This run uses the IHP SG13G2 PDK with a modified .lib file. The gates' delay, capacitance and power values were changed, so the results differ from those of the original IHP SG13G2. The other PDK files (.lef, .gds, wire RC) are unchanged.

===== src/rtl/spi_rdid_top.sv =====
// M25P16 RDID reader: a debounced button sends 0x9F over SPI mode 0, latches the
// three ID bytes and shows one of them on the LEDs selected by {SW1,SW0}.

module spi_rdid_led_mux (
  input  logic [1:0] sel_i,
  input  logic       blank_i,
  input  logic [7:0] man_i,
  input  logic [7:0] mtype_i,
  input  logic [7:0] cap_i,
  output logic [7:0] led_o
);
  always_comb begin
    led_o = 8'h00;
    if (!blank_i) begin
      case (sel_i)
        2'b00:   led_o = cap_i;
        2'b01:   led_o = mtype_i;
        2'b10:   led_o = man_i;
        default: led_o = 8'hFF;
      endcase
    end
  end
endmodule

module spi_rdid_top #(
  parameter int DEBOUNCE_BITS = 16,
  parameter int SPI_DIV       = 4,
  parameter int CLEAR_CYCLES  = 100000
) (
  input  logic       CCLK,
  input  logic       reset_btn,
  input  logic       get_rdid_btn,
  input  logic       SW0,
  input  logic       SW1,
  input  logic       SPIMISO,
  output logic       SPICLK,
  output logic       SPIMOSI,
  output logic       SPISF,
  output logic       LD0, LD1, LD2, LD3, LD4, LD5, LD6, LD7,
  output logic       AMPCS,
  output logic       DACCS,
  output logic       ADCON,
  output logic       SFCE,
  output logic       FPGAIB,
  output logic [1:0] dbg_state_o
);
  localparam int HALF  = SPI_DIV / 2;
  localparam int DIV_W = (SPI_DIV > 2) ? $clog2(SPI_DIV) : 1;
  localparam int CLR_W = $clog2(CLEAR_CYCLES + 1);
  localparam logic [7:0] CMD = 8'h9F;

  typedef enum logic [1:0] {IDLE, CS_SETUP, SHIFT, CS_HOLD} state_e;

  // Reset asserts immediately with the raw button, releases on a CCLK edge.
  logic [1:0] rst_sync_q;
  logic       rst;
  always_ff @(posedge CCLK or posedge reset_btn) begin
    if (reset_btn) rst_sync_q <= 2'b11;
    else           rst_sync_q <= {rst_sync_q[0], 1'b0};
  end
  assign rst = rst_sync_q[1];

  logic [1:0]               btn_sync_q;
  logic                     deb_q, deb_d;
  logic [DEBOUNCE_BITS-1:0] deb_cnt_q, deb_cnt_d;
  logic                     start_q, start_d;

  always_comb begin
    deb_d     = deb_q;
    deb_cnt_d = '0;
    start_d   = 1'b0;
    if (btn_sync_q[1] != deb_q) begin
      deb_cnt_d = deb_cnt_q + 1'b1;
      if (&deb_cnt_q) begin
        deb_d     = btn_sync_q[1];
        deb_cnt_d = '0;
        start_d   = btn_sync_q[1];
      end
    end
  end

  state_e           state_q, state_d;
  logic [DIV_W-1:0] div_q, div_d;
  logic [4:0]       bit_q, bit_d;
  logic             sclk_q, sclk_d, mosi_q, mosi_d, cs_n_q, cs_n_d;
  logic [23:0]      sh_q, sh_d;
  logic             load;
  logic [7:0]       man_q, mtype_q, cap_q;
  logic             blank_q, blank_d;
  logic [CLR_W-1:0] clr_cnt_q, clr_cnt_d;

  // Clock is high for the first half of each bit period, so MISO is captured at
  // the rise and MOSI moves at the mid-period fall.
  always_comb begin
    state_d = state_q;
    div_d   = div_q;
    bit_d   = bit_q;
    sclk_d  = sclk_q;
    mosi_d  = mosi_q;
    cs_n_d  = cs_n_q;
    sh_d    = sh_q;
    load    = 1'b0;
    case (state_q)
      IDLE: begin
        sclk_d = 1'b0;
        mosi_d = 1'b0;
        cs_n_d = 1'b1;
        div_d  = '0;
        if (start_q) begin
          state_d = CS_SETUP;
          cs_n_d  = 1'b0;
          mosi_d  = CMD[7];
        end
      end
      CS_SETUP: begin
        if (div_q == DIV_W'(HALF - 1)) begin
          state_d = SHIFT;
          div_d   = '0;
          bit_d   = '0;
          sclk_d  = 1'b1;
          sh_d    = {sh_q[22:0], SPIMISO};
        end else begin
          div_d = div_q + 1'b1;
        end
      end
      SHIFT: begin
        div_d = div_q + 1'b1;
        if (div_q == DIV_W'(HALF - 1)) begin
          sclk_d = 1'b0;
          mosi_d = (bit_q < 5'd7) ? CMD[3'(5'd6 - bit_q)] : 1'b0;
        end
        if (div_q == DIV_W'(SPI_DIV - 1)) begin
          div_d = '0;
          if (bit_q == 5'd31) begin
            state_d = CS_HOLD;
            cs_n_d  = 1'b1;
            load    = 1'b1;
          end else begin
            bit_d  = bit_q + 1'b1;
            sclk_d = 1'b1;
            sh_d   = {sh_q[22:0], SPIMISO};
          end
        end
      end
      CS_HOLD: begin
        div_d = div_q + 1'b1;
        if (div_q == DIV_W'(SPI_DIV - 1)) begin
          state_d = IDLE;
          div_d   = '0;
        end
      end
      default: state_d = IDLE;
    endcase
  end

  always_comb begin
    blank_d   = blank_q;
    clr_cnt_d = clr_cnt_q;
    if (blank_q) begin
      clr_cnt_d = clr_cnt_q + 1'b1;
      if (load || clr_cnt_q == CLR_W'(CLEAR_CYCLES - 1)) blank_d = 1'b0;
    end
  end

  always_ff @(posedge CCLK or posedge rst) begin
    if (rst) begin
      btn_sync_q <= 2'b00;
      deb_q      <= 1'b0;
      deb_cnt_q  <= '0;
      start_q    <= 1'b0;
      state_q    <= IDLE;
      div_q      <= '0;
      bit_q      <= '0;
      sclk_q     <= 1'b0;
      mosi_q     <= 1'b0;
      cs_n_q     <= 1'b1;
      sh_q       <= '0;
      man_q      <= 8'h00;
      mtype_q    <= 8'h00;
      cap_q      <= 8'h00;
      blank_q    <= 1'b1;
      clr_cnt_q  <= '0;
    end else begin
      btn_sync_q <= {btn_sync_q[0], get_rdid_btn};
      deb_q      <= deb_d;
      deb_cnt_q  <= deb_cnt_d;
      start_q    <= start_d;
      state_q    <= state_d;
      div_q      <= div_d;
      bit_q      <= bit_d;
      sclk_q     <= sclk_d;
      mosi_q     <= mosi_d;
      cs_n_q     <= cs_n_d;
      sh_q       <= sh_d;
      if (load) begin
        man_q   <= sh_q[23:16];
        mtype_q <= sh_q[15:8];
        cap_q   <= sh_q[7:0];
      end
      blank_q    <= blank_d;
      clr_cnt_q  <= clr_cnt_d;
    end
  end

  logic [7:0] LED;
  spi_rdid_led_mux ledMux (
    .sel_i   ({SW1, SW0}),
    .blank_i (blank_q),
    .man_i   (man_q),
    .mtype_i (mtype_q),
    .cap_i   (cap_q),
    .led_o   (LED)
  );

  assign {LD7, LD6, LD5, LD4, LD3, LD2, LD1, LD0} = LED;
  assign SPICLK      = sclk_q;
  assign SPIMOSI     = mosi_q;
  assign SPISF       = cs_n_q;
  assign AMPCS       = 1'b1;
  assign DACCS       = 1'b1;
  assign ADCON       = 1'b0;
  assign SFCE        = 1'b1;
  assign FPGAIB      = 1'b1;
  assign dbg_state_o = state_q;
endmodule


===== config.mk =====
export PLATFORM = ihp-sg13g2
export DESIGN_NAME = spi_rdid_top
export DESIGN_NICKNAME = d
export VERILOG_FILES = /design/src/rtl/spi_rdid_top.sv
export SDC_FILE = /design/constraint.sdc
export NUM_CORES = 1
export LEC_CHECK = 0
export ABC_AREA = 0
export BUFFER_PORTS_ARGS = -buffer_cell sg13g2_buf_1
export CORE_MARGIN = 20
export CORE_UTILIZATION = 57
export CTS_CLUSTER_DIAMETER = 150
export CTS_CLUSTER_SIZE = 6
export DETAILED_ROUTE_END_ITERATION = 12
export LIB_FILES = /design/modified/sg13g2_stdcell_typ_1p20V_25C.lib
export PLACE_DENSITY_LB_ADDON = 0.12
export SYNTH_ARGS = -nofsm -noshare
export SYNTH_HDL_FRONTEND = slang
export SYNTH_SLANG_ARGS = --single-unit

===== constraint.sdc =====
create_clock -name CCLK -period 9.7 [get_ports CCLK]
set_input_delay 1.455 -clock CCLK [delete_from_list [all_inputs] [get_ports CCLK]]
set_output_delay 1.455 -clock CCLK [all_outputs]
set_load 0.005 [all_outputs]

===== ihp-sg13g2_excerpts/config.mk =====
# Excerpt of ihp-sg13g2/config.mk
# The design's config.mk overrides what is set with ?=.
export DONT_USE_CELLS += \
sg13g2_lgcp_1 \
sg13g2_sighold \
sg13g2_slgcp_1 \
sg13g2_dfrbp_2
export IO_PLACER_V ?= Metal2
export IO_PLACER_H ?= Metal3
export CORE_MARGIN ?= 17.5
export PLACE_DENSITY ?= 0.65
export MIN_ROUTING_LAYER    ?= Metal2
export MAX_ROUTING_LAYER    ?= Metal5

===== ihp-sg13g2_excerpts/tech.lef =====
# Excerpt of ihp-sg13g2/lef/sg13g2_tech.lef
LAYER Metal1
  TYPE ROUTING ;
  DIRECTION HORIZONTAL ;
  PITCH 0.42 ;
  WIDTH 0.16 ;
END Metal1
LAYER Metal2
  TYPE ROUTING ;
  DIRECTION VERTICAL ;
  PITCH 0.48 ;
  WIDTH 0.20 ;
END Metal2
LAYER Metal3
  TYPE ROUTING ;
  DIRECTION HORIZONTAL ;
  PITCH 0.42 ;
  WIDTH 0.20 ;
END Metal3
LAYER Metal4
  TYPE ROUTING ;
  DIRECTION VERTICAL ;
  PITCH 0.48 ;
  WIDTH 0.20 ;
END Metal4
LAYER Metal5
  TYPE ROUTING ;
  DIRECTION HORIZONTAL ;
  PITCH 0.42 ;
  WIDTH 0.20 ;
END Metal5
# Excerpt of ihp-sg13g2/lef/sg13g2_stdcell.lef
SITE CoreSite
  CLASS CORE ;
  SIZE 0.48 BY 3.78 ;
END CoreSite

===== ihp-sg13g2_excerpts/setRC.tcl =====
# Excerpt of ihp-sg13g2/setRC.tcl
# Resistance in kohm and capacitance in pF, per um of wire. Final timing uses extracted values instead.
set_layer_rc -layer Metal2 -resistance 2.53519E-03 -capacitance 1.69121E-04
set_layer_rc -layer Metal3 -resistance 1.54329E-03 -capacitance 1.82832E-04
set_layer_rc -layer Metal4 -resistance 6.31424E-04 -capacitance 1.66454E-04
set_layer_rc -layer Metal5 -resistance 6.84051E-04 -capacitance 8.57431E-05
set_wire_rc -signal -resistance 2.07259E-03 -capacitance 1.73072E-04
set_wire_rc -clock -resistance 2.48603E-03 -capacitance 1.44812E-04

===== ihp-sg13g2_excerpts/modified/cells.lib =====
/* modified .lib (not the original values) */
/* Excerpt of the modified library that the flow read. Cells: for some kinds of gate, the type with
   the most instances after synthesis (run 1). It also covers part of the worst setup path after
   synthesis (run 1). Delay tables are given for some arcs of that path, cut to the rows and columns
   near its slews and loads. Where several tables fit an arc's edges, the slowest sets its delay;
   tables that set no delay on this path are left out. Further tables are examples, with their first
   few index points only. Everything else is left out. */
/* /design/modified/sg13g2_stdcell_typ_1p20V_25C.lib (modified) */
library (sg13g2_stdcell_typ_1p20V_25C) {
  delay_model : table_lookup;
  capacitive_load_unit (1,pf);
  leakage_power_unit : "1pW";
  time_unit : "1ns";
  voltage_unit : "1V";
  input_threshold_pct_fall : 50;
  input_threshold_pct_rise : 50;
  nom_voltage : 1.2;
  output_threshold_pct_fall : 50;
  output_threshold_pct_rise : 50;
  slew_lower_threshold_pct_fall : 20;
  slew_lower_threshold_pct_rise : 20;
  slew_upper_threshold_pct_fall : 80;
  slew_upper_threshold_pct_rise : 80;
  power_lut_template (POWER_7x7ds1) {
    variable_1 : input_transition_time;
    variable_2 : total_output_net_capacitance;
  }
  lu_table_template (TIMING_DELAY_7x7ds1) {
    variable_1 : input_net_transition;
    variable_2 : total_output_net_capacitance;
  }
  power_lut_template (passive_POWER_7x1ds1) {
    variable_1 : input_transition_time;
  }
  cell (sg13g2_a21oi_1) {
    area : 9.072;
    cell_leakage_power : 185.453;
    pin (Y) {
      direction : "output";
      function : "!((A1*A2)+B1)";
      timing () {
        related_pin : "A2";
        timing_sense : negative_unate;
        timing_type : combinational;
        cell_fall (TIMING_DELAY_7x7ds1) {
          index_1 ("0.0186, 0.0966");
          index_2 ("0.001, 0.0234");
          values ( \
            "0.04635, 0.146538", \
            "0.0768767, 0.186118" \
          );
        }
      }
    }
    pin (A1) {
      direction : "input";
      capacitance : 0.00415921;
    }
    pin (A2) {
      direction : "input";
      capacitance : 0.0042083;
    }
    pin (B1) {
      direction : "input";
      capacitance : 0.00397204;
    }
  }
  cell (sg13g2_and2_1) {
    area : 9.072;
    cell_leakage_power : 254.579;
    pin (X) {
      direction : "output";
      function : "(A*B)";
      timing () {
        related_pin : "A";
        timing_sense : positive_unate;
        timing_type : combinational;
        cell_rise (TIMING_DELAY_7x7ds1) {
          index_1 ("0.0186, 0.0966");
          index_2 ("0.001, 0.0234");
          values ( \
            "0.0590048, 0.120223", \
            "0.0876536, 0.149738" \
          );
        }
      }
    }
    pin (A) {
      direction : "input";
      capacitance : 0.00315277;
    }
    pin (B) {
      direction : "input";
      capacitance : 0.00314479;
    }
  }
  cell (sg13g2_buf_1) {
    area : 7.2576;
    cell_leakage_power : 119.142;
    pin (X) {
      direction : "output";
      function : "A";
      timing () {
        related_pin : "A";
        timing_sense : positive_unate;
        timing_type : combinational;
        cell_rise (TIMING_DELAY_7x7ds1) {
          index_1 ("0.0186, 0.0966");
          index_2 ("0.039, 0.0648, 0.108");
          values ( \
            "0.147769, 0.214662, 0.326401", \
            "0.179374, 0.246162, 0.358072" \
          );
        }
      }
    }
    pin (A) {
      direction : "input";
      capacitance : 0.00242183;
    }
  }
  cell (sg13g2_dfrbpq_1) {
    area : 48.9888;
    cell_leakage_power : 878.088;
    pin (Q) {
      direction : "output";
      function : "IQ";
      timing () {
        related_pin : "CLK";
        timing_sense : non_unate;
        timing_type : rising_edge;
        cell_rise (TIMING_DELAY_7x7ds1) {
          index_1 ("0.0186, 0.0966");
          index_2 ("0.001, 0.0234, 0.039");
          values ( \
            "0.207895, 0.294669, 0.35228", \
            "0.257864, 0.345404, 0.403168" \
          );
        }
      }
    }
    pin (CLK) {
      direction : "input";
      capacitance : 0.00318513;
      internal_power () {
        rise_power (passive_POWER_7x1ds1) {
          index_1 ("0.0186, 0.0966");
          values ( \
            "0.00618621, 0.00596988" \
          );
        }
      }
    }
    pin (D) {
      direction : "input";
      capacitance : 0.00163256;
    }
    pin (RESET_B) {
      direction : "input";
      capacitance : 0.00584966;
    }
    ff (IQ,IQN) {
      clear : "RESET_B'";
      clocked_on : "CLK";
      next_state : "D";
    }
  }
  cell (sg13g2_inv_1) {
    area : 5.4432;
    cell_leakage_power : 83.1642;
    pin (Y) {
      direction : "output";
      function : "!(A)";
      timing () {
        related_pin : "A";
        timing_sense : negative_unate;
        timing_type : combinational;
        cell_rise (TIMING_DELAY_7x7ds1) {
          index_1 ("0.0186, 0.0966, 0.174");
          index_2 ("0.001, 0.0234, 0.039");
          values ( \
            "0.0162461, 0.0670686, 0.101228", \
            "0.0314684, 0.100629, 0.13615", \
            "0.0390728, 0.127214, 0.166877" \
          );
        }
      }
    }
    pin (A) {
      direction : "input";
      capacitance : 0.00349829;
    }
  }
  cell (sg13g2_mux2_1) {
    area : 18.144;
    cell_leakage_power : 369.509;
    pin (X) {
      direction : "output";
      function : "(!S*A0)+(S*A1)";
      timing () {
        related_pin : "A0";
        timing_sense : positive_unate;
        timing_type : combinational;
        cell_rise (TIMING_DELAY_7x7ds1) {
          index_1 ("0.0186, 0.0966");
          index_2 ("0.001, 0.0234");
          values ( \
            "0.10809, 0.204709", \
            "0.156678, 0.253753" \
          );
        }
      }
      internal_power () {
        related_pin : "S";
        rise_power (POWER_7x7ds1) {
          index_1 ("0.0186, 0.0966, 0.174");
          index_2 ("0.001, 0.0234");
          values ( \
            "0.00490146, 0.00510698", \
            "0.00485213, 0.00504723", \
            "0.00483528, 0.00499215" \
          );
        }
      }
    }
    pin (A0) {
      direction : "input";
      capacitance : 0.00367033;
    }
    pin (A1) {
      direction : "input";
      capacitance : 0.00380769;
    }
    pin (S) {
      direction : "input";
      capacitance : 0.00666641;
    }
  }
  cell (sg13g2_nand2_1) {
    area : 7.2576;
    cell_leakage_power : 112.119;
    pin (Y) {
      direction : "output";
      function : "!(A*B)";
    }
    pin (A) {
      direction : "input";
      capacitance : 0.00268391;
    }
    pin (B) {
      direction : "input";
      capacitance : 0.00276965;
    }
  }
  cell (sg13g2_nand2b_1) {
    area : 9.072;
    pin (Y) {
      direction : "output";
      function : "!(!A_N*B)";
      timing () {
        related_pin : "B";
        timing_sense : negative_unate;
        timing_type : combinational;
        cell_fall (TIMING_DELAY_7x7ds1) {
          index_1 ("0.0966, 0.174, 0.3294");
          index_2 ("0.001, 0.0234");
          values ( \
            "0.0623925, 0.171325", \
            "0.0769344, 0.202808", \
            "0.0958876, 0.254765" \
          );
        }
      }
    }
    pin (A_N) {
      direction : "input";
      capacitance : 0.00208523;
    }
    pin (B) {
      direction : "input";
      capacitance : 0.00281359;
    }
  }
  cell (sg13g2_nor2_1) {
    area : 7.2576;
    cell_leakage_power : 157.555;
    pin (Y) {
      direction : "output";
      function : "!(A+B)";
      timing () {
        related_pin : "A";
        timing_sense : negative_unate;
        timing_type : combinational;
        cell_rise (TIMING_DELAY_7x7ds1) {
          index_1 ("0.0186, 0.0966");
          index_2 ("0.001, 0.0234, 0.039");
          values ( \
            "0.0373336, 0.153896, 0.233799", \
            "0.0583934, 0.181596, 0.261768" \
          );
        }
      }
    }
    pin (A) {
      direction : "input";
      capacitance : 0.00282783;
    }
    pin (B) {
      direction : "input";
      capacitance : 0.00271473;
    }
  }
  cell (sg13g2_o21ai_1) {
    area : 9.072;
    cell_leakage_power : 172.23;
    pin (Y) {
      direction : "output";
      function : "!((A1+A2)*B1)";
      timing () {
        related_pin : "B1";
        timing_sense : negative_unate;
        timing_type : combinational;
        when : "(!A1 * A2)";
        cell_rise (TIMING_DELAY_7x7ds1) {
          index_1 ("0.0186, 0.0966, 0.174");
          index_2 ("0.001, 0.0234");
          values ( \
            "0.0264734, 0.104902", \
            "0.0504919, 0.148729", \
            "0.0631374, 0.185284" \
          );
        }
      }
    }
    pin (A1) {
      direction : "input";
      capacitance : 0.00458531;
    }
    pin (A2) {
      direction : "input";
      capacitance : 0.00454322;
    }
    pin (B1) {
      direction : "input";
      capacitance : 0.0043651;
    }
  }
  cell (sg13g2_or2_1) {
    area : 9.072;
    cell_leakage_power : 196.47;
    pin (X) {
      direction : "output";
      function : "(A+B)";
      timing () {
        related_pin : "A";
        timing_sense : positive_unate;
        timing_type : combinational;
        cell_rise (TIMING_DELAY_7x7ds1) {
          index_1 ("0.0186, 0.0966");
          index_2 ("0.001, 0.0234, 0.039");
          values ( \
            "0.0715857, 0.155373, 0.210533", \
            "0.118784, 0.203236, 0.258463" \
          );
        }
      }
    }
    pin (A) {
      direction : "input";
      capacitance : 0.00274031;
    }
    pin (B) {
      direction : "input";
      capacitance : 0.0025498;
    }
  }
  cell (sg13g2_tiehi) {
    area : 7.2576;
    cell_leakage_power : 60.3887;
    pin (L_HI) {
      direction : "output";
      function : "1";
    }
  }
  cell (sg13g2_xnor2_1) {
    area : 14.5152;
    cell_leakage_power : 210.348;
    pin (Y) {
      direction : "output";
      function : "!(A^B)";
      timing () {
        related_pin : "A";
        timing_sense : non_unate;
        timing_type : combinational;
        cell_rise (TIMING_DELAY_7x7ds1) {
          index_1 ("0.0186, 0.0966");
          index_2 ("0.001, 0.0234");
          values ( \
            "0.0571159, 0.195736", \
            "0.0860347, 0.229512" \
          );
        }
      }
      internal_power () {
        related_pin : "B";
        rise_power (POWER_7x7ds1) {
          index_1 ("0.0186, 0.0966");
          index_2 ("0.001, 0.0234, 0.039");
          values ( \
            "0.00548872, 0.0054659, 0.00534138", \
            "0.00525605, 0.00536483, 0.0053384" \
          );
        }
      }
    }
    pin (A) {
      direction : "input";
      capacitance : 0.00556557;
    }
    pin (B) {
      direction : "input";
      capacitance : 0.00503743;
    }
  }
}

# results with the modified .lib
After elaboration in Yosys (flattened, before gate mapping) --
Memories as Yosys holds them, arrays and structs flattened. Index checks and enable logic that the tools add are counted.
Word-level totals: register bits after elaboration 100, memory bits (read-only) 8, input port bits 6, output and inout port bits 18, memories 1
Operators by class: add/subtract/negate cells 5, $lt $le $gt $ge 2, equal/unequal tests 17, multiplexer cells 42, reduce and logical (&&, ||, !) cells 14
Memory list:
- (no name shown) | words 8, bits a word 1, rd ports 1, clocked after memory_dff 0, write ports 0, RTL line 130 | mosi_d = (bit_q < 5'd7) ? CMD[3'(5'd6 - bit_q)] : 1'b0;
Operators by type and width (number):
- $mux W24 | 3
- $pmux W24 S2 | 1
- $mux W16 | 2
- $pmux W8 S3 | 1
- $mux W1 | 18
- $add A17 B1 Y17 const B | 1
- $eq A17 B17 Y1 const B | 1
- $reduce_and A17 Y1 | 1
- $add A16 B1 Y16 const B | 1
- $reduce_and A16 Y1 | 1
- $mux W5 | 3
- $mux W2 | 7
- $ne A2 B2 Y1 const B | 7
- $pmux W5 S2 | 1
- $eq A2 B2 Y1 const B | 4
- $mux W8 | 1
- $pmux W2 S4 | 1
- $eq A2 B1 Y1 const B | 3
- $pmux W2 S3 | 1
- $add A5 B1 Y5 const B | 1
- $eq A5 B5 Y1 const B | 1
- $lt A5 B3 Y1 const B | 1
- $reduce_and A5 Y1 | 1
- $logic_not A2 Y1 | 2
- 13 further kinds | 16

Depth between registers and ports, before layout --
Gate-level depths: netlist (run 1).
depth after elaboration 7, depth in mapped cells 6, gate-level depth less buffers 4

Cells and area by module --
From an unflattened synthesis (run 1), not the netlist that was laid out.
Unflattened totals: cell total of the unflattened synthesis 382, area total of the unflattened synthesis 8246.3 sq um
By module, submodules not included:
- spi_rdid_top | times used 1, cells an instance 348, area an instance 7765.4 sq um
- spi_rdid_led_mux | times used 1, cells an instance 34, area an instance 480.8 sq um

Least setup slack after synthesis (run 1) --
OpenSTA, ideal clock, no wires.
path type input-to-output, from input port SW1, to output port LD6, data arrival time 1.851 ns, data required time 8.245 ns, path slack 6.394 ns, stages on the path 4, path buffers 1, path through buf_1 > nand2b_1 > o21ai_1 > a21oi_1
On the way: cells in the longest elaborated chain, start to end 3, elaborated cells between the ends (all ways) 5, those cells by class 2 x eq/ne; 2 x mux; 1 x reduce/logical
Ends and longest elaborated chain:
- from (decl) | RTL line 34 | input logic SW1,
- $eq A2 B2 Y1 (tied with other cells) | RTL line 15 | case (sel_i)
- $pmux W8 S3 * | RTL line 15
- $mux W8 * | RTL line 14 | if (!blank_i) begin
- to (decl) | RTL line 39 | output logic LD0, LD1, LD2, LD3, LD4, LD5, LD6, LD7,
Mark *: on every way between the ends. The rest lies on a longest branch, timed or not.

Worst setup path in the final report (run 1) --
from input port SW1, to output port LD1
On the way: cells in the longest elaborated chain, start to end 3, elaborated cells between the ends (all ways) 5, those cells by class 2 x eq/ne; 2 x mux; 1 x reduce/logical
Ends and longest elaborated chain (RTL line):
- $eq A2 B2 Y1 (tied with other cells) | 15
- $pmux W8 S3 * | 15
- $mux W8 * | 14
- to (decl) | 39
Marked as above.

The excerpt's cells in the synthesized netlist (run 1) --
Cells by type:
- dfrbpq_1 | number 100, total area 4898.9 sq um
- mux2_1 | number 49, total area 889.1 sq um
- o21ai_1 | number 30, total area 272.2 sq um
- nor2_1 | number 26, total area 188.7 sq um
- xnor2_1 | number 24, total area 348.4 sq um
- nand2_1 | number 18, total area 130.6 sq um
- a21oi_1 | number 17, total area 154.2 sq um
- inv_1 | number 14, total area 76.2 sq um
- nand2b_1 | number 13, total area 117.9 sq um
- buf_1 | number 13, total area 94.3 sq um
- and2_1 | number 4, total area 36.3 sq um
- or2_1 | number 4, total area 36.3 sq um
- tiehi | number 1, total area 7.3 sq um
- other types (17) | number 70, total area 816.3 sq um
- total | number 383, total area 8066.6 sq um

Slew, load and delay along the worst setup path after synthesis (run 1) --
OpenSTA, ideal clock, no wires.
Start of the path: path type input-to-output, input arrival 1.4550 ns
Arcs:
- buf_1 | pins A -> X, edge in and out rise -> rise, slew at the input 0.0000 ns, load capacitance 0.0451 pF, cell delay 0.1561 ns, arrival at the output 1.6111 ns
- nand2b_1 | pins B -> Y, edge in and out rise -> fall, slew at the input 0.1778 ns, load capacitance 0.0042 pF, cell delay 0.0957 ns, arrival at the output 1.7068 ns
- o21ai_1 | pins B1 -> Y, edge in and out fall -> rise, slew at the input 0.0580 ns, load capacitance 0.0043 pF, cell delay 0.0515 ns, arrival at the output 1.7583 ns
- a21oi_1 | pins A2 -> Y, edge in and out rise -> fall, slew at the input 0.0886 ns, load capacitance 0.0050 pF, cell delay 0.0931 ns, arrival at the output 1.8514 ns
End of the path: data arrival time 1.8514 ns, data required time 8.2450 ns, path slack 6.3936 ns

# results with the modified .lib
==> results.toml, run 1 <==
[status]
status = "complete, but fails checks"
violations = "max-fanout violations"

[clocking]
cts_resized = 0
clock_latency_ps = 320
htree_num_levels = 4
tritoncts = "done"
ctsRootBufferMaster = "buf_4"
clock-sinks = 100
holdBufCountCts = 0
clk_path_buf_depth = 2
cts_setup_buffers = 0
cts_buffers = 17
clk_pin_slew_ps = 30

[die]
die-area_um2 = 25270
ios = 24
n_tap_cell = 0
fp.dieW_um = 159.0
rows = 30
start_util_pct = 60.00
chipHeight_um = 159.0
coreArea_um2 = 13440

[cells_and_area]
drive_gt1_share_pct = 3.820
fillCellCount = 639
finalInstanceArea_um2 = 8686
antenna_cells = 0
syn_to_final_growth_pct = 7.670
register_area_um2 = 4899
layoutNonFillerInstCount = 445
final_nets = 441
multi_input_area_um2 = 2861
postLayoutCoreUtil_pct = 64.60

[logic_synthesis]
syn_area_per_cell_um2 = 21.06
synth_area_leader_cell = "dfrbpq_1"
netlist_instances = 383
ys_types = 30
yosysWarningCount = 1
synth-seq-cells = 100
ys_seq_area_share_pct = 60.73
synth_area_um2 = 8067
synth.top_cell.area_share_pct = 60.73
synth_area_leaders = "dfrbpq_1 (61%), mux2_1 (11%), xnor2_1 (4.3%), o21ai_1 (3.4%), nor2_1 (2.3%)"

[sta]
rsz0062_at_grt = "no"
drv_fanout = 1
max-slew-margin-rel_pct = 70.47
finalSetupTns_ps = 0
finalMaxSlewViolations = 0
finalHoldViolations = 0
fin_crit_ps = 3696
fmax_mhz = 270.6
fin_worst_skew_ps = 4.845
worst_pin_slew_ps = 740.5
fin_crit_sh_pct = 38.10
finalSetupViolCount = 0

[pwr]
power_switching_uw = 118.2
pwr-share-comb_pct = 2.2
intPower_uw = 386.6
power_density_nw_per_um2 = 58.17
ir_drop_mv = 0.9122
power_frac_seq_pct = 62.0
clockPowerShare_pct = 35.8
total_power_uw = 505.2
sw_frac_of_total_pct = 23.39
p_leak_nw = 404.3

[setup_path]
worst_setup_path_end_kind = "output pin"
crit-reg2reg-launch = "bit_q[2]"
r2r_slack_ps = 7510
arrival_ps = 2240
reg2regPathDepth = 5
r2r_end = "mtype_q[1]"
required_ps = 8250
crit_type = "in -> out"
startpoint_type = "input port"
path_max_fanout = 7

[hold_path]
min_to = "btn_sync_q[1]"
hold_depth = 0
min_from = "btn_sync_q[0]"
hp-class = "reg -> reg"

[route]
finalWirelength_um = 10630
drt_iter0_markers = 154
vias_per_cell = 6.267
drc = 0
firstDrtPassIters = 4
vias = 2789
final_antenna_net_count = 0
post_drt_wl_per_cell_um = 23.88

[placed_design]
dp_cells = 416
place.gp.congestion = 0.5100
place_area_um2 = 8228
numPortBuffers = 18
dp_hpwl_um = 7825

[flow_run]
maxCapViolations = 0

[grt]
grt_max_degree = 17
grt_pass1_vias = 2857
grt_overflow_total = 0
grt_pass1_wl_um = 17740
antenna_found_initial = 0
gr-usage-all-layers_pct = 5.942
-- placed cells by master, fill, tap and decap left out, drive strengths merged --
| cell | count |
|---|---|
| a21o | 1 |
| a21oi | 17 |
| a22oi | 5 |
| and2 | 4 |
| and3 | 2 |
| and4 | 2 |
| buf | 65 |
| dfrbpq | 100 |
| inv | 26 |
| mux2 | 49 |
| nand2 | 18 |
| nand2b | 13 |
| nand3 | 10 |
| nand4 | 10 |
| nor2 | 26 |
| nor2b | 8 |
| nor3 | 7 |
| nor4 | 8 |
| o21ai | 30 |
| or2 | 4 |
| or3 | 1 |
| or4 | 1 |
| tiehi | 5 |
| tielo | 1 |
| xnor2 | 24 |
| xor2 | 8 |
-- final cells by class --
type                    instances  area share (%)
repair buffers                 48           4.011
clock buffers                  17           4.512
multi-input cells             248           32.94
inverters                      14          0.8774
tie cells                       6          0.5014
clock inverters                12          0.7520
flip-flops and latches        100           56.40
-- cell families after synthesis --
kind of cell	synth area share, %
mux	11.02
simple gates	12.57
compound gates	6.116
flops	60.73
other cells	0.1799
xor+xnor	5.758
buf+inv	3.621
-- critical path, stage by stage --
cell,delay (ps)
buf_1,100
buf_1,150
buf_1,180
nand2b_1,100
o21ai_1,70
a21oi_1,100
buf_1,90
-- state kept, by name, summed over array words and instances (netlist names) --
register and flops:
SPICLK 1, SPIMOSI 1, SPISF 1, bit_q 5, blank_q 1, btn_sync_q 2, cap_q 8, clr_cnt_q 17
dbg_state_o 2, deb_cnt_q 16, deb_q 1, div_q 2, man_q 8, mtype_q 8, rst_sync_q 2, sh_q 24
start_q 1
-- metrics by stage --
step / worst slack (ps) / hold slack, ps
5_1_grt: 5943 / 263.4
3_5_place_dp: 6027 / 250.9
2_1_floorplan: 6394 / 247.4
3_3_place_gp: 6092 / 248.3
6_report: 6004 / 261.9
4_1_cts: 6022 / 264.0
-- cell usage after synthesis --
cell type	n
a22oi_1	5
mux2_1	49
tielo	1
or4_1	1
a21o_1	1
or3_1	1
buf_8	1
buf_16	1
buf_4	3
and2_1	4
xor2_1	8
xnor2_1	24
nand2_1	18
and3_1	2
and4_1	2
o21ai_1	30
a21oi_1	17
inv_1	14
nor4_1	8
buf_1	13
nand3_1	10
buf_2	1
nor2b_1	8
dfrbpq_1	100
nand4_1	10
or2_1	4
tiehi	1
nor3_1	7
nand2b_1	13
nor2_1	26
-- routing by layer --
metal | GRT usage [%] | wire (um)
Metal2 | 15.09 | 5626
Metal4 | 0.03573 | 189
Metal5 | 0 | 0
Metal3 | 9.325 | 4812
-- worst max path at each step --
stage / start / end / cells after the start
2_1_floorplan: SW1 / LD6 / 4
3_3_place_gp: SW1 / LD0 / 7
3_5_place_dp: SW1 / LD1 / 7
4_1_cts: SW1 / LD1 / 7
5_1_grt: SW1 / LD1 / 7
6_report: SW1 / LD1 / 7
-- power by group through the flow --
stage / combinational (mW) / sequential (mW) / clock, mW
2_1_floorplan: 0.00366 / 0.322 / 0
3_5_place_dp: 0.0110 / 0.317 / 0
6_report: 0.0110 / 0.313 / 0.181
5_1_grt: 0.0124 / 0.313 / 0.198
3_3_place_gp: 0.0106 / 0.317 / 0
4_1_cts: 0.0110 / 0.313 / 0.185
Power figures use the tool's default switching activity.
==> run 2, diff against run 1 <==
- clock period: 9.7 -> 3.4 ns (I/O delays scaled with it)
# results with the modified .lib
==> results.toml, run 2 (synthesis results as in run 1) <==
[setup_path]
critical_path.cell_chain = "nand2b_1, nor2_1, a21o_1, buf_1, buf_1, buf_1, mux2_1"
crit_buf_inv = 3
crit_type = "reg -> reg"
arrival_ps = 2300
cp_common_cell = "buf_1"
crit-reg2reg-launch = "dbg_state_o[1]"
slowest_delay_ps = 330
worst_setup_path_end_kind = "flip-flop"
cp_top_family = "buffers and inverters"
crit_path_start = "dbg_state_o[1]"
startpoint_type = "flip-flop"
required_ps = 3550
path_max_fanout = 8
cp_slowest_cell = "dfrbpq_1"

[clocking]
clock_latency_ps = 320
clk_path_buf_depth = 2
holdBufCountCts = 0
clock-sinks = 100
cts_resized = 0
ctsRootBufferMaster = "buf_4"
clk_pin_slew_ps = 30
cts_buffers = 17
htree_num_levels = 4
cts_setup_buffers = 0
tritoncts = "done"

[cells_and_area]
final_cell_mix = "dfrbpq_1 (100), mux2_1 (49), buf_1 (48)"
regMostFlops = "sh_q"
largestRegisters = "sh_q (24), clr_cnt_q (17), deb_cnt_q (16)"
final_nets = 441
register_area_um2 = 4899
syn_to_final_growth_pct = 7.670
multi_input_area_um2 = 2861
fillCellCount = 628
layoutNonFillerInstCount = 445
layout_commonest_cell = "dfrbpq_1"
drive_gt1_share_pct = 3.820
antenna_cells = 0
largest_reg_flops = 24

[sta]
fin_worst_skew_ps = 5.910
worst_pin_slew_ps = 626.9
holdWs_ps = 261.7
finalHoldViolations = 0
finalMaxSlewViolations = 0
max-slew-margin-rel_pct = 75.00
finalSetupViolCount = 0
fmax_mhz = 466.2
fin_crit_sh_pct = 63.09
rsz0062_at_grt = "no"
finalSetupTns_ps = 0
drv_fanout = 1
fin_crit_ps = 2145

[die]
coreArea_um2 = 13440
rows = 30
fp.dieW_um = 159.0
chipHeight_um = 159.0
start_util_pct = 60.00
n_tap_cell = 0
ios = 24
die-area_um2 = 25270

[route]
vias_per_cell = 6.144
wl_metal4_um = 96
vias = 2734
metal3WireLength_um = 4847
finalWirelength_um = 10350
final_antenna_net_count = 0
firstDrtPassIters = 4
drt_iter0_markers = 126
drc = 0
wl_metal2_um = 5403
post_drt_wl_per_cell_um = 23.25

[grt]
grt_overflow_total = 0
grt_pass1_wl_um = 17370
gr-usage-all-layers_pct = 5.853
grt_pass1_vias = 2888
antenna_found_initial = 0
grt_max_degree = 17

[hold_path]
hp-class = "reg -> reg"
min_from = "rst_sync_q[0]"

[pwr]
p_leak_nw = 406.3
total_power_mw = 1.441
power_density_nw_per_um2 = 165.9
ir_drop_mv = 2.398

[placed_design]
dp_cells = 416
place.gp.congestion = 0.5172
dp_hpwl_um = 7581
numPortBuffers = 18

[flow_run]
maxCapViolations = 0

[status]
violations = "max-fanout violations"
status = "complete, but fails checks"
==> run 2: worst paths after layout <==
| path | endpoint | slack (ps) | cells past startpoint |
|---|---|---|---|
| worst max-delay path | sh_q[7] | 1250 | 7 |
| worst min-delay path | rst_sync_q[1] | 260 | 0 |
| worst max register to register | sh_q[7] | 1250 | 7 |
| worst min register to register | rst_sync_q[1] | 260 | 0 |
| max in group asynchronous | sh_q[16] | 2070 | 3 |
| min in group asynchronous | rst_sync_q[1] | 430 | 2 |
==> run 2: where the power goes <==
| part | switching (mW) | internal (mW) |
|---|---|---|
| Clock | 0.309 | 0.208 |
| Combinational | 0.0256 | 0.00500 |
| Sequential | 0.00381 | 0.890 |
==> run 2: per-layer routing <==
| metal | share of wire (%) | up-vias | global-route usage [%] |
|---|---|---|---|
| Metal2 | 52 | 1209 | 14.11 |
| Metal4 | 0.93 | 0 | 0 |
| Metal1 | - | 1499 | - |
| Metal5 | 0 | - | 0 |
| Metal3 | 47 | 26 | 9.787 |
==> run 2: metrics by stage <==
stage / util [%] / instance area (um^2) / setup WS, ps
floorplan: - / 8096 / 235.8
global placement: 61.20 / 8228 / 1385
detailed placement: 61.20 / 8228 / 1265
CTS: 64.60 / 8686 / 1252
global route: 64.60 / 8686 / 1056
finish: 64.60 / 8686 / 1255
==> run 2: final cells by class <==
class	count	share of cell area, %
sequential	100	56.40
tie	6	0.5014
timing repair buffer	48	4.011
clock buffer	17	4.512
multi-input combinational	248	32.94
clock inverter	12	0.7520
inverter	14	0.8774
==> run 3, diff against run 2 <==
- clock period: 3.4 -> 2.1 ns (I/O delays scaled with it)
# results with the modified .lib
==> results.toml, run 3 (synthesis results as in run 1) <==
[status]
status = "complete, but fails checks"
violations = "max-fanout violations"

[sta]
finalSetupViolCount = 0
finalHoldViolations = 0
worst_pin_slew_ps = 474.0
fin_crit_ps = 1790
drv_fanout = 1
fin_worst_skew_ps = 5.306
fin_crit_sh_pct = 85.22
finalMaxSlewViolations = 0
finalSetupTns_ps = 0
holdWs_ps = 83.69
fmax_mhz = 558.8
rsz0062_at_grt = "no"
max-slew-margin-rel_pct = 81.10

[setup_path]
required_ps = 2260
startpoint_type = "flip-flop"
reg2regPathDepth = 5
crit-reg2reg-launch = "dbg_state_o[1]"
cp_slowest_cell = "dfrbpq_1"
crit_type = "reg -> reg"
r2r_end = "sh_q[3]"
worst_setup_path_end_kind = "flip-flop"
critical_path.cell_chain = "nand2b_1, nor2_1, a21o_1, buf_1, mux2_1"
arrival_ps = 1940
path_max_fanout = 8
r2r_slack_ps = 310
slowest_delay_ps = 340

[clocking]
htree_num_levels = 4
cts_setup_buffers = 0
clk_pin_slew_ps = 30
clock_latency_ps = 320
ctsRootBufferMaster = "buf_4"
clock-sinks = 100
cts_buffers = 17
holdBufCountCts = 0
cts_resized = 0
clk_path_buf_depth = 2
tritoncts = "done"

[route]
drt_iter0_markers = 115
finalWirelength_um = 10370
final_antenna_net_count = 0
firstDrtPassIters = 4
drc = 0
post_drt_wl_per_cell_um = 23.16
vias = 2731
vias_per_cell = 6.096

[placed_design]
dp_hpwl_um = 7757
place.gp.congestion = 0.5149
numPortBuffers = 18

[pwr]
total_power_mw = 2.328
ir_drop_mv = 2.646
power_density_nw_per_um2 = 267.1
p_leak_nw = 407.5

[cells_and_area]
regMostFlops = "sh_q"
final_nets = 444
largestRegisters = "sh_q (24), clr_cnt_q (17), deb_cnt_q (16)"
final_cell_mix = "dfrbpq_1 (99), mux2_1 (49), buf_1 (48)"
postLayoutCoreUtil_pct = 64.82
layout_commonest_cell = "dfrbpq_1"
syn_to_final_growth_pct = 8.030
antenna_cells = 0
drive_gt1_share_pct = 4.688
largest_reg_flops = 24

[die]
rows = 30
chipHeight_um = 159.0
die-area_um2 = 25270
coreArea_um2 = 13440
n_tap_cell = 0
ios = 24
start_util_pct = 60.00
fp.dieW_um = 159.0

[hold_path]
hp-class = "in -> reg"
min_to = "btn_sync_q[0]"
hold_depth = 1
min_from = "get_rdid_btn"

[grt]
grt_overflow_total = 0
grt_max_degree = 17
gr-usage-all-layers_pct = 5.853
grt_pass1_wl_um = 17410
grt_pass1_vias = 2855
antenna_found_initial = 0

[flow_run]
maxCapViolations = 0
## run 3: cell type report
type | instances | area [um^2]
Clock buffer | 17 | 391.9
Clock inverter | 12 | 65.32
Fill cell | 620 | 4730
Inverter | 14 | 76.20
Multi-Input combinational cell | 248 | 2861
Sequential cell | 100 | 4901
Tie cell | 6 | 43.55
Timing Repair Buffer | 51 | 375.6
## run 3: routing by layer
metal	global-route usage (%)	vias up	part of all wire, %	wire length (um)
Metal5	0	-	0	0
Metal4	0	0	0.29	30
Metal3	9.312	13	46	4729
Metal2	14.74	1206	54	5614
Metal1	-	1512	-	-
## run 3: worst max-delay path: cells and delay by family (launching register included)
| family | cells | cell delay, ps |
|---|---|---|
| AO/OA/AOI/OAI | 1 | 290 |
| buffers and inverters | 1 | 260 |
| flip-flops | 1 | 340 |
| multiplexers | 1 | 290 |
| AND/OR/NAND/NOR | 2 | 440 |
## run 3: worst max path at each step
| stage | from | end | slack, ps | cells past startpoint |
|---|---|---|---|---|
| after global routing | dbg_state_o[1] | sh_q[4] | 170 | 5 |
| after CTS | dbg_state_o[1] | sh_q[3] | 290 | 5 |
| final | dbg_state_o[1] | sh_q[3] | 310 | 5 |
| after detailed placement | dbg_state_o[1] | sh_q[3] | 310 | 5 |
| after floorplan | rst_sync_q[1] | SPICLK | 230 | 0 |
| after global placement | dbg_state_o[0] | sh_q[3] | 400 | 5 |
## run 3: through the flow
stage	cell area, um^2	setup slack [ps]	instances
6_report	8715	310.5	448
2_1_floorplan	8098	226.3	387
3_5_place_dp	8257	309.6	419
4_1_cts	8715	294.2	448
3_3_place_gp	8257	398.4	419
5_1_grt	8715	172.7	448
## run 3: power breakdown
group | total [mW] | internal (mW) | switching (mW)
Clock | 0.829 | 0.336 | 0.492
Combinational | 0.0520 | 0.00854 | 0.0434
Sequential | 1.45 | 1.44 | 0.00514
Total | 2.33 | 1.79 | 0.541
